## config.mk

```make
export PLATFORM = ihp-sg13g2
export DESIGN_NAME = vend_controller_flat
export DESIGN_NICKNAME = d
export VERILOG_FILES = /design/src/rtl/vend_pkg.sv /design/src/rtl/vend_if.sv /design/src/rtl/vend_price_rom.sv /design/src/rtl/vend_controller.sv /design/src/flat_wrapper.sv
export SDC_FILE = /design/constraint.sdc
export NUM_CORES = 1
export LEC_CHECK = 0
export ABC_AREA = 1
export BUFFER_PORTS_ARGS = -buffer_cell sg13g2_buf_2
export CORE_MARGIN = 17
export CORE_UTILIZATION = 55
export DETAILED_ROUTE_END_ITERATION = 6
export GPL_ROUTABILITY_DRIVEN = 0
export GPL_TIMING_DRIVEN = 0
export PLACE_DENSITY_LB_ADDON = 0.05
export SLEW_MARGIN = 20
export SYNTH_ARGS = -nofsm -noshare
export SYNTH_HDL_FRONTEND = slang
export SYNTH_SLANG_ARGS = --single-unit
```

## constraint.sdc

```tcl
create_clock -name clock -period 2.5 [get_ports clock]
set_input_delay 0.625 -clock clock [delete_from_list [all_inputs] [get_ports clock]]
set_output_delay 0.625 -clock clock [all_outputs]
set_load 0.05 [all_outputs]
```

## src/rtl/vend_pkg.sv

```systemverilog
// Shared types and constants for the vending controller: FSM states, coin codes,
// denomination values, error codes and the slot price function.
// Pure declarations; no latency or backpressure of its own.
package vend_pkg;

   typedef enum logic [2:0] {
      ST_IDLE,
      ST_CREDIT,
      ST_LOOKUP,
      ST_DISPENSE,
      ST_CHANGE
   } state_t;

   localparam logic [3:0] MONEY_500  = 4'b0001;
   localparam logic [3:0] MONEY_1000 = 4'b0010;
   localparam logic [3:0] MONEY_2000 = 4'b0100;
   localparam logic [3:0] MONEY_5000 = 4'b1000;

   localparam logic [15:0] VALUE_500  = 16'd500;
   localparam logic [15:0] VALUE_1000 = 16'd1000;
   localparam logic [15:0] VALUE_2000 = 16'd2000;
   localparam logic [15:0] VALUE_5000 = 16'd5000;

   localparam logic [3:0] ERR_NONE    = 4'b0000;
   localparam logic [3:0] ERR_COIN    = 4'b0001;
   localparam logic [3:0] ERR_FUNDS   = 4'b0010;
   localparam logic [3:0] ERR_SOLDOUT = 4'b0100;
   localparam logic [3:0] ERR_BUSY    = 4'b1000;

   // Slot n costs 500*(n+1): 500 for slot 0 up to 4000 for slot 7.
   function automatic logic [15:0] price_of(input logic [2:0] slot);
      return VALUE_500 * ({13'd0, slot} + 16'd1);
   endfunction

   // Value of a coin code; zero flags an invalid (non one-hot) code.
   function automatic logic [15:0] coin_value(input logic [3:0] money);
      case (money)
         MONEY_500:  return VALUE_500;
         MONEY_1000: return VALUE_1000;
         MONEY_2000: return VALUE_2000;
         MONEY_5000: return VALUE_5000;
         default:    return 16'd0;
      endcase
   endfunction

endpackage

```

## src/rtl/vend_if.sv

```systemverilog
// Strobe/status bundle between a vending front panel (master) and the controller (slave).
// Wires only; no latency.
// No backpressure: requests are one-cycle strobes, the slave reports busy.
interface vend_if;
   logic        coin_valid;
   logic [3:0]  money_type;
   logic        select_valid;
   logic [2:0]  address;
   logic        cancel;
   logic        restock;
   logic [15:0] credit;
   logic        busy;
   logic        dispense_valid;
   logic [2:0]  dispense_addr;
   logic        change_valid;
   logic [15:0] change_amount;
   logic [3:0]  error;

   modport master (
      output coin_valid, money_type, select_valid, address, cancel, restock,
      input  credit, busy, dispense_valid, dispense_addr, change_valid, change_amount, error
   );

   modport slave (
      input  coin_valid, money_type, select_valid, address, cancel, restock,
      output credit, busy, dispense_valid, dispense_addr, change_valid, change_amount, error
   );
endinterface

```

## src/rtl/vend_price_rom.sv

```systemverilog
// Slot address to 16-bit price lookup.
// Purely combinational, zero cycles.
// No handshake; output follows the address.
module vend_price_rom
   import vend_pkg::*;
(
   input  logic [2:0]  address,
   output logic [15:0] price
);

   assign price = price_of(address);

endmodule

```

## src/rtl/vend_controller.sv

```systemverilog
// Vending controller: coin credit, price lookup, vend and refund sequencing.
// Latency: coin->credit 1 cycle, select->dispense_valid 2 cycles, change 1 cycle after dispense.
// No backpressure: strobes seen while busy are dropped with an ERR_BUSY pulse. Macro VEND_STOCK_EN adds stock.
module vend_controller
   import vend_pkg::*;
#(
   parameter int MAX_CREDIT = 20000,
   parameter int STOCK_INIT = 8
) (
   input  logic  clock,
   input  logic  reset,
   vend_if.slave bus
);

   state_t      state, state_nxt;
   logic [15:0] credit_q, credit_nxt;
   logic [2:0]  slot_q, slot_nxt;
   logic [15:0] price_q, price_nxt;
   logic [3:0]  error_q, error_nxt;
   logic [15:0] rom_price;
   logic [15:0] coin_val;
   logic [16:0] coin_sum;
   logic        soldout;
   logic        idle_like;
   logic        busy_strobe;

   vend_price_rom u_price_rom (
      .address (bus.address),
      .price   (rom_price)
   );

   assign coin_val    = coin_value(bus.money_type);
   assign coin_sum    = {1'b0, credit_q} + {1'b0, coin_val};
   assign idle_like   = (state == ST_IDLE) || (state == ST_CREDIT);
   assign busy_strobe = bus.coin_valid || bus.select_valid;

`ifdef VEND_STOCK_EN
   localparam logic [7:0] STOCK_RELOAD = 8'(STOCK_INIT);
   logic [7:0] stock_q [8];

   // Stock counts: reload on reset or restock while not busy, count down on each vend.
   always_ff @(posedge clock or posedge reset) begin
      if (reset) begin
         for (int i = 0; i < 8; i++) stock_q[i] <= STOCK_RELOAD;
      end else if (bus.restock && idle_like) begin
         for (int i = 0; i < 8; i++) stock_q[i] <= STOCK_RELOAD;
      end else if (state == ST_DISPENSE) begin
         stock_q[slot_q] <= stock_q[slot_q] - 8'd1;
      end
   end

   assign soldout = (stock_q[slot_q] == 8'd0);
`else
   logic unused_cfg;
   assign unused_cfg = ^{bus.restock, 8'(STOCK_INIT)};
   assign soldout    = 1'b0;
`endif

   // Next-state and datapath updates. A failed lookup's error outranks a
   // simultaneous ERR_BUSY because the error output is one-hot.
   always_comb begin
      state_nxt  = state;
      credit_nxt = credit_q;
      slot_nxt   = slot_q;
      price_nxt  = price_q;
      error_nxt  = ERR_NONE;
      case (state)
         ST_IDLE, ST_CREDIT: begin
            if (bus.cancel) begin
               if (state == ST_CREDIT) state_nxt = ST_CHANGE;
               if (bus.coin_valid) error_nxt = ERR_BUSY;
            end else if (bus.select_valid) begin
               slot_nxt  = bus.address;
               price_nxt = rom_price;
               state_nxt = ST_LOOKUP;
               if (bus.coin_valid) error_nxt = ERR_BUSY;
            end else if (bus.coin_valid) begin
               if (coin_val == 16'd0 || coin_sum > 17'(MAX_CREDIT)) begin
                  error_nxt = ERR_COIN;
               end else begin
                  credit_nxt = coin_sum[15:0];
                  state_nxt  = ST_CREDIT;
               end
            end
         end
         ST_LOOKUP: begin
            if (busy_strobe) error_nxt = ERR_BUSY;
            if (soldout || credit_q < price_q) begin
               error_nxt = soldout ? ERR_SOLDOUT : ERR_FUNDS;
               state_nxt = (credit_q == 16'd0) ? ST_IDLE : ST_CREDIT;
            end else begin
               state_nxt = ST_DISPENSE;
            end
         end
         ST_DISPENSE: begin
            if (busy_strobe) error_nxt = ERR_BUSY;
            credit_nxt = credit_q - price_q;
            state_nxt  = (credit_q == price_q) ? ST_IDLE : ST_CHANGE;
         end
         ST_CHANGE: begin
            if (busy_strobe) error_nxt = ERR_BUSY;
            credit_nxt = 16'd0;
            state_nxt  = ST_IDLE;
         end
         default: begin
            state_nxt = ST_IDLE;
         end
      endcase
   end

   // FSM state register.
   always_ff @(posedge clock or posedge reset) begin
      if (reset) state <= ST_IDLE;
      else       state <= state_nxt;
   end

   // Credit, latched selection and the registered one-cycle error pulse.
   always_ff @(posedge clock or posedge reset) begin
      if (reset) begin
         credit_q <= 16'd0;
         slot_q   <= 3'd0;
         price_q  <= 16'd0;
         error_q  <= ERR_NONE;
      end else begin
         credit_q <= credit_nxt;
         slot_q   <= slot_nxt;
         price_q  <= price_nxt;
         error_q  <= error_nxt;
      end
   end

   assign bus.credit         = credit_q;
   assign bus.busy           = (state == ST_LOOKUP) || (state == ST_DISPENSE) || (state == ST_CHANGE);
   assign bus.dispense_valid = (state == ST_DISPENSE);
   assign bus.dispense_addr  = (state == ST_DISPENSE) ? slot_q : 3'd0;
   assign bus.change_valid   = (state == ST_CHANGE);
   assign bus.change_amount  = (state == ST_CHANGE) ? credit_q : 16'd0;
   assign bus.error          = error_q;

endmodule

```

## src/flat_wrapper.sv

```systemverilog
// flat-port wrapper written by rule: the top's interface ports become plain ports
module vend_controller_flat import vend_pkg::*;
#(
   parameter int MAX_CREDIT = 20000,
   parameter int STOCK_INIT = 8
)
  (clock, reset, bus_coin_valid, bus_money_type, bus_select_valid, bus_address, bus_cancel, bus_restock, bus_credit, bus_busy, bus_dispense_valid, bus_dispense_addr, bus_change_valid, bus_change_amount, bus_error);
  vend_if bus_i ();
  input  logic clock;
  input  logic reset;
  input wire logic [$bits(bus_i.coin_valid)-1:0] bus_coin_valid;
  input wire logic [$bits(bus_i.money_type)-1:0] bus_money_type;
  input wire logic [$bits(bus_i.select_valid)-1:0] bus_select_valid;
  input wire logic [$bits(bus_i.address)-1:0] bus_address;
  input wire logic [$bits(bus_i.cancel)-1:0] bus_cancel;
  input wire logic [$bits(bus_i.restock)-1:0] bus_restock;
  output wire logic [$bits(bus_i.credit)-1:0] bus_credit;
  output wire logic [$bits(bus_i.busy)-1:0] bus_busy;
  output wire logic [$bits(bus_i.dispense_valid)-1:0] bus_dispense_valid;
  output wire logic [$bits(bus_i.dispense_addr)-1:0] bus_dispense_addr;
  output wire logic [$bits(bus_i.change_valid)-1:0] bus_change_valid;
  output wire logic [$bits(bus_i.change_amount)-1:0] bus_change_amount;
  output wire logic [$bits(bus_i.error)-1:0] bus_error;
  assign bus_i.coin_valid = bus_coin_valid;
  assign bus_i.money_type = bus_money_type;
  assign bus_i.select_valid = bus_select_valid;
  assign bus_i.address = bus_address;
  assign bus_i.cancel = bus_cancel;
  assign bus_i.restock = bus_restock;
  assign bus_credit = bus_i.credit;
  assign bus_busy = bus_i.busy;
  assign bus_dispense_valid = bus_i.dispense_valid;
  assign bus_dispense_addr = bus_i.dispense_addr;
  assign bus_change_valid = bus_i.change_valid;
  assign bus_change_amount = bus_i.change_amount;
  assign bus_error = bus_i.error;
  vend_controller #(.MAX_CREDIT(MAX_CREDIT), .STOCK_INIT(STOCK_INIT)) u_core (.clock(clock), .reset(reset), .bus(bus_i));
endmodule
```

======== Word-level counts from Yosys, hierarchy flattened ========
Index checks and enable logic that the tools add are counted.
Widths: inputs -> output; s select.
word-level totals
  register bits ........................... 40
  latch bits .............................. 0
  RAM bits ................................ 0
  memory bits (read-only) ................. 0
  output and inout bits ................... 42
  word-level logic and storage cells ...... 66
  memories ................................ 0
cells by class
  add/sub/neg operators ................... 3
  $mul .................................... 1
  divide/modulo/power cells ............... 0
  magnitude comparators ................... 2
  eq/ne operators ......................... 16
  shift operators ......................... 0
  mux-type cells .......................... 25
  bitwise gates (word level) .............. 1
  reduce and logical (&&, ||, !) cells .... 13
operators by type and width
  kind                   count
  $mux 16                5
  $pmux 13 s4            1
  $pmux 16 s3            1
  $logic_not 16->1       2
  $mux 3                 8
  $mux 4                 6
  $add 16x13->17         1
  $gt 17x15->1 const B   1
  $eq 16x16->1           1
  $lt 16x16->1           1
  $mul 7x16->14 const A  1
  $sub 16x16->16         1
  $pmux 4 s3             1
  $pmux 3 s3             1
  $ne 2x2->1 const B     4
  $ne 4x4->1 const B     2
  $eq 3x2->1 const B     2
  $reduce_and 3->1       2
  $reduce_and 5->1       1
  $add 3x1->4 const B    1
  $eq 4x1->1 const B     1
  $eq 4x2->1 const B     1
  $eq 4x3->1 const B     1
  $eq 4x4->1 const B     1
  other kinds (9)        14

======== Depth between registers and ports, before layout ========
Gate-level depths: netlist of the first run.
  depth after elaboration ................. 10
  mapped depth ............................ 24
  depth with buffers taken out ............ 22

======== Modules after synthesis ========
A second synthesis of the first run with hierarchy kept.
unflattened totals
  cells, all modules ...................... 506
  area total of the unflattened synthesis .. 6047.1 µm²
modules (own cells, without submodules)
  module           instances  cells each  area an instance (µm²)
  vend_controller  1          481         5840.2
  vend_price_rom   1          25          206.8

======== Least setup slack after synthesis of the first run ========
OpenSTA, ideal clock, no wires.
  kind .................................... in2reg
  start ................................... input port bus_money_type[2]
  end ..................................... register u_core.credit_q[11] (netlist: u_core.bus.credit[11])
  arrival time ............................ 2.259 ns
  data required time ...................... 2.380 ns
  path slack .............................. 0.121 ns
  cell stages on the path ................. 20
  cell sequence ........................... nor2_2 -> nand3_1 -> nor2_2 -> a21oi_2 -> o21ai_1 -> nand2_2 -> nand2_2 -> nand2_2 -> nand2_2 -> nand4_1 -> nand2_1 -> xor2_1 -> nand2_1 -> nand2_2 -> nand4_1 -> buf_4 -> nand2_2 -> buf_8 -> nand2_2 -> nand2_2
between the ends
  longest elaborated chain between the ends .. 8
  elaborated cells between the ends (all ways) .. 16
  those cells by class .................... add/sub (1); order compare (1); eq/ne (5); mux (6); reduce/logical (3)
RTL lines
  what                                                                    line                    source
  start, declared                                                         flat_wrapper.sv:12      input wire logic [$bits(bus_i.money_type)-1:0] bus_money_type;
  $eq 4x4->1, or another cell as far along                                vend_pkg.sv:37          case (money)
  $pmux 13 s4 *                                                           vend_pkg.sv:37
  parallel branches: the longest is 6 deep, another holds $add 16x13->17  --
  end signal, assigned                                                    vend_controller.sv:125  credit_q <= credit_nxt;
  end, declared                                                           vend_controller.sv:16   logic [15:0] credit_q, credit_nxt;
Every way passes the cells marked *. The select of a mux whose other input is x is not followed.
A chain may end at the register's enable or synchronous reset.

======== Final worst setup path of the first run ========
  start ................................... input port bus_money_type[0]
  end ..................................... register u_core.credit_q[14] (netlist: u_core.bus.credit[14])
The elaborated chain is that of the path after synthesis.

==> impl_metrics.ini, run 1 <==
[status]
status = complete, but fails checks
violations = negative setup slack

[clocking]
htree_levels = 3
cts_buffers = 9
clockRootBuffer = buf_4
clk_latency_ns = 0.23
hold_buffers = 0
cts_sinks = 29
cts_tree = built
clk_pin_slew_ns = 0.04
clk_path_buf_depth = 2

[floorplanning]
start_util_pct = 58.2
die_area_sq_um = 15800
die_x_um = 126
core_area_sq_um = 7930
die_h_um = 126
nWellTaps = 0
io_pins = 55
core.rowCount = 23

[route]
drt-vias-per-instance = 5.71
wire_per_inst_um = 21.2
dr_wl_metal3_mm = 5.05
via_count = 2968
drc = 0
ant_nets = 0
routed_wl_mm = 11.0
top_layer = Metal5
metal4WireLength_um = 629
metal2Wirelength_mm = 5.31
dr.pass1.iters = 4
drtIter0Drc = 134

[timing]
timing.final.crit_period_ns = 2.50
maxSlewViolCount = 0
finalWorstSetupSlack_ns = -0.000258
finClkSkew_ns = 0.0107
drv_fanout = 0
tightest_slew_ns = 0.233
hold_viol_final = 0
max_freq_mhz = 400
slew_headroom_pct = 90.7
tns_ns = -0.000258
rsz0062_at_grt = yes
finalSetupViolCount = 1
period_share_pct = 100

[place]
dpl_cell_area_sq_um = 5180
dpl.hpwl_mm = 8.48
port_buffers = 48

[power]
p_leak_nw = 162
ir_drop_uv = 5030
powerDensity_nw_per_um2 = 481

[worst_setup_path]
critPathRequiredTime_ns = 2.60
max_stage_delay_ns = 0.15
cp_num_buf_inv = 9
r2r-start = u_core.bus.credit[3]$_DFFE_PP0P_
crit_start = bus_money_type[0]
critPathTopFamily = simple AND/OR/NAND/NOR gates
start_kind = primary input
cp_max_fo = 4
crit_path_top_delay_cell = a22oi_1
path_cells = buf_16 > nor2_2 > nand3_1 > buf_4 > buf_1 > buf_1 > buf_1 > nor2_1 > nor2_1 > inv_1 > nor2_1 > a22oi_1 > nand3_1 > nand2_1 > nand2_1 > a21oi_2 > nand4_1 > buf_4 > nand2_2 > buf_8 > buf_2 > nand2_2 > nand2_2
crit_type = in2reg
cp-end-kind = flop
arrival_ns = 2.60

[synth]
ys_types = 27
ys_warn_count = 1
avgSynthCellArea_sq_um = 11.3
ys_ff_latch = 29
synth_cells = 408
synthesis.area_sq_um = 4620
yosysSeqAreaShare_pct = 30.8

[global_routing]
grt_pass1_vias = 2960
grt_max_degree = 9
grt.overflow.total = 0
antenna_found_initial = 0
grt_use_total_pct = 9.90
grt_pass1_wl_mm = 17.7

[finish]
final_common_cell = inv_1
drive_gt1_share_pct = 21.3
fin_nets = 532
syn_to_final_growth_pct = 24.4
most-common-layout-cells = inv_1 (62), nand2_1 (61), nor2_1 (59)
final_core_utilization_pct = 72.5
n_fill_cell = 446
fin_area_sq_um = 5750
antenna_cells = 0

[hold_path]
worstHoldPathType = reg2reg
min_from = u_core.price_q[6]$_DFFE_PP0P_

[run]
maxCapViolCount = 0
-- path summary, 6_finish.rpt --
path	end	slack [ns]	cells after the start
max	u_core.bus.credit[14]$_DFFE_PP0P_	-0.0003	23
min	u_core.price_q[6]$_DFFE_PP0P_	0.32	2
max reg2reg	u_core.state[0]$_DFFE_PP0P_	0.37	18
min reg2reg	u_core.price_q[6]$_DFFE_PP0P_	0.32	2
max in group asynchronous	u_core.state[2]$_DFFE_PP0P_	1.46	4
min in group asynchronous	u_core.bus.credit[10]$_DFFE_PP0P_	0.99	4
-- where the power goes --
part,switching (mW),internal [mW]
clock,0.120,0.135
combinational,0.983,0.522
sequential,0.129,0.872
-- cells by family (layout without fill, tap and decap cells) --
family	after synthesis	count (layout)	share of synthesized area, %
flip-flops	29	29	30.8
AND/OR/NAND/NOR	238	238	43.7
XOR/XNOR	14	14	4.40
AO/OA/AOI/OAI	53	53	10.7
buffers and inverters	73	181	10.2
other	1	5	0.157
-- area by class of cell --
cell class / count / area [sq um] / area share (%)
Clock inverter: 3 / 16.3 / 0.284
Sequential cell: 29 / 1420 / 24.7
Inverter: 60 / 332 / 5.78
Tie cell: 5 / 36.3 / 0.632
Timing Repair Buffer: 96 / 905 / 15.8
Clock buffer: 9 / 131 / 2.27
Buffer: 13 / 140 / 2.43
Multi-Input combinational cell: 305 / 2770 / 48.1
-- cells in the mapped netlist --
library cell	n	area share [%]
buf_4	3	0.94
and2_1	1	0.20
inv_1	59	7.0
a21oi_2	1	0.31
nand3b_1	5	1.4
nand2_1	65	10
nor4_1	3	0.71
a22oi_1	3	0.70
nor2_1	62	9.7
o21ai_1	28	5.5
xor2_1	3	0.94
nand3_1	44	8.6
nand2b_1	9	1.8
a21o_1	1	0.28
nor2b_1	5	0.98
tielo	1	0.16
dfrbpq_1	29	31
xnor2_1	11	3.5
nand4_1	5	1.2
nand2_2	28	6.6
buf_8	1	0.51
dlygate4sd2_1	1	0.31
buf_1	8	1.3
nor3_1	7	1.4
nor2_2	4	0.94
inv_4	1	0.24
a21oi_1	20	3.9
-- sequential cells by signal, summed over array words and instances, names as in the netlist --
register	flops
u_core.slot_q	2
u_core.price_q	7
u_core.state	3
u_core.bus.error	3
u_core.bus.credit	14
-- repair_timing --
action / 4_1_cts / 5_1_grt
resized for setup: 6 / 15
pin swaps: 8 / 11
setup buffers: 21 / 16
endpoints found under the setup margin: 8 / 16
-- layer usage --
layer	track usage (%)	vias up
Metal5	0	-
Metal1	-	1534
Metal3	16.6	111
Metal2	23.6	1320
Metal4	0.241	3
-- worst reg2reg max path: stages (launching register included) --
cell	delay [ns]
dfrbpq_1	0.26
xor2_1	0.14
nor2_1	0.11
a21oi_1	0.06
nor2_1	0.10
a21oi_1	0.08
a21oi_1	0.15
nand2_1	0.10
nand3_1	0.07
nand3_1	0.10
nand2_1	0.09
nand3_1	0.11
nand2_1	0.06
nand2b_1	0.16
nand2b_1	0.12
nand2_1	0.12
nand3b_1	0.08
nand3_1	0.09
nand2_1	0.04
-- through the flow --
step	cells	hold slack (ns)	setup WS (ns)	power, mW
2_1_floorplan	412	0.288	0.121	2.04
3_3_place_gp	460	0.308	-0.206	2.37
3_5_place_dp	473	0.308	-0.483	2.41
4_1_cts	506	0.321	0.00389	2.70
5_1_grt	520	0.340	-0.158	2.96
6_report	520	0.318	-0.000258	2.76
(Power assumes the default switching activity.)
==> run 2: changes to the inputs <==
Clock period 2.5 ns to 2.63 ns, I/O delays scaled along.
==> run 2 against run 1 <==
Effect of this change:
- the flow now finishes without violations
- largest power group unchanged
- setup slack better by 0.13 ns
- global-route usage is 0.26 points lower
- combinational power down 5%
- routed wire length is 0.75% lower
- final cell count is 2.7% lower
- sequential share of layout area up 0.40 points
- via count is 2.6% lower
- critical path depth grew 2
- count of clock-buffer cells in the layout unchanged
- worst hold slack barely moved
- register-to-register slack improved by 0.11 ns
==> impl_metrics.ini, run 2 (synthesis results as in run 1) <==
[place]
dpl_cell_area_sq_um = 5180
dpl.hpwl_mm = 8.48
dpl.cell_count = 473
port_buffers = 48

[timing]
finClkSkew_ns = 0.00859
tightest_slew_ns = 0.242
timing.final.crit_period_ns = 2.50
slew_headroom_pct = 90.4
hold_viol_final = 0
finalSetupViolCount = 0
tns_ns = 0
drv_fanout = 0
period_share_pct = 95.1
max_freq_mhz = 400
maxSlewViolCount = 0

[power]
powerDensity_nw_per_um2 = 464
p_leak_nw = 168
ir_drop_uv = 4760

[finish]
drive_gt1_share_pct = 22.5
final_common_cell = inv_1
antenna_cells = 0
syn_to_final_growth_pct = 22.4
fin_nets = 518
largest_reg_flops = 14
fin_area_sq_um = 5650
final_cells = 506
most-common-layout-cells = inv_1 (62), nand2_1 (58), nor2_1 (57)
final_core_utilization_pct = 71.3

[route]
ant_nets = 0
drc = 0
drtIter0Drc = 173
via_count = 2892
wire_per_inst_um = 21.6
routed_wl_mm = 10.9
drt-vias-per-instance = 5.72
dr.pass1.iters = 4

[clocking]
clk_latency_ns = 0.22
hold_buffers = 0
cts_sinks = 29
htree_levels = 3
clk_pin_slew_ns = 0.04
clockRootBuffer = buf_4
cts_tree = built
cts_buffers = 9
clk_path_buf_depth = 2

[floorplanning]
io_pins = 55
core.rowCount = 23
die_area_sq_um = 15800
core_area_sq_um = 7930
start_util_pct = 58.2
nWellTaps = 0
die_h_um = 126
die_x_um = 126

[worst_setup_path]
start_kind = primary input
crit_path_top_delay_cell = nand4_1
crit_cells = 25
cp_max_fo = 5
critPathRequiredTime_ns = 2.73
critPathTopFamily = simple AND/OR/NAND/NOR gates
crit_path_frequent_cell = nand2_2
cp_num_buf_inv = 6
ff2ff_path_depth = 18
cp-end-kind = flop
crit_type = in2reg
arrival_ns = 2.60
max_stage_delay_ns = 0.18

[global_routing]
grt.overflow.total = 0
antenna_found_initial = 0
grt_use_total_pct = 9.64
grt_max_degree = 9
grt_pass1_vias = 2891
grt_pass1_wl_mm = 17.2

[hold_path]
hold_depth = 2
worstHoldPathType = reg2reg

[status]
status = complete, no violations

[run]
maxCapViolCount = 0
[run 2: cell count changes in the layout (fill, tap and decap cells not counted), sizes merged]
cell  delta
buf     -14
[run 2: final cells by class]
| cell class | count | area, sq um |
|---|---|---|
| Inverter | 60 | 332 |
| Tie cell | 5 | 36.3 |
| Fill cell | 449 | 2280 |
| Timing Repair Buffer | 82 | 806 |
| Buffer | 13 | 140 |
| Multi-Input combinational cell | 305 | 2770 |
| Clock inverter | 3 | 16.3 |
| Sequential cell | 29 | 1420 |
| Clock buffer | 9 | 131 |
[run 2: repair_timing]
action | 4_1_cts | 5_1_grt
resized for setup | 2 | 25
endpoints found under the setup margin | 8 | 10
endpoints found under the hold margin | 0 | 0
pin swaps | 3 | 15
setup buffers | 5 | 16
[run 2: path summary, 6_finish.rpt]
kind	slack (ns)	start	endpoint
hold reg to reg	0.32	u_core.price_q[6]$_DFFE_PP0P_	u_core.price_q[6]$_DFFE_PP0P_
min in group asynchronous	1.02	reset	u_core.bus.credit[10]$_DFFE_PP0P_
setup reg to reg	0.48	u_core.bus.credit[3]$_DFFE_PP0P_	u_core.state[0]$_DFFE_PP0P_
setup / recovery	0.13	bus_money_type[3]	u_core.bus.credit[13]$_DFFE_PP0P_
hold / removal	0.32	u_core.price_q[6]$_DFFE_PP0P_	u_core.price_q[6]$_DFFE_PP0P_
max in group asynchronous	1.55	reset	u_core.state[2]$_DFFE_PP0P_
[run 2: power by group]
part | switching (mW) | internal, mW
sequential | 0.122 | 0.829
combinational | 0.935 | 0.495
clock | 0.112 | 0.128
[run 2: worst register-to-register path, stage by stage (launching register included)]
cell	delay (ns)
dfrbpq_1	0.25
xor2_1	0.14
nor2_1	0.10
a21oi_1	0.06
nor2_1	0.10
a21oi_1	0.08
a21oi_1	0.14
nand2_1	0.10
nand3_1	0.07
nand3_1	0.10
nand2_1	0.09
nand3_1	0.11
nand2_1	0.06
nand2b_1	0.17
nand2b_1	0.12
nand2_1	0.12
nand3b_1	0.08
nand3_1	0.09
nand2_1	0.04
[run 2: per-layer routing]
metal   routed length (um)  global-route usage [%]  up-vias  share of wire (%)
Metal5                 100                       0        -               0.91
Metal2                5160                    22.6     1278                 47
Metal3                5040                    16.4      102                 46
Metal1                   -                       -     1505                  -
Metal4                 633                   0.241        7                5.8
[run 2: per-stage QoR]
| step | setup WS [ns] | power [mW] | hold slack [ns] |
|---|---|---|---|
| 6_report | 0.128 | 2.62 | 0.318 |
| 5_1_grt | -0.0428 | 2.81 | 0.340 |
| 4_1_cts | 0.000823 | 2.55 | 0.321 |
| 3_5_place_dp | -0.386 | 2.30 | 0.308 |
| 3_3_place_gp | -0.108 | 2.25 | 0.308 |
| 2_1_floorplan | 0.218 | 1.94 | 0.288 |
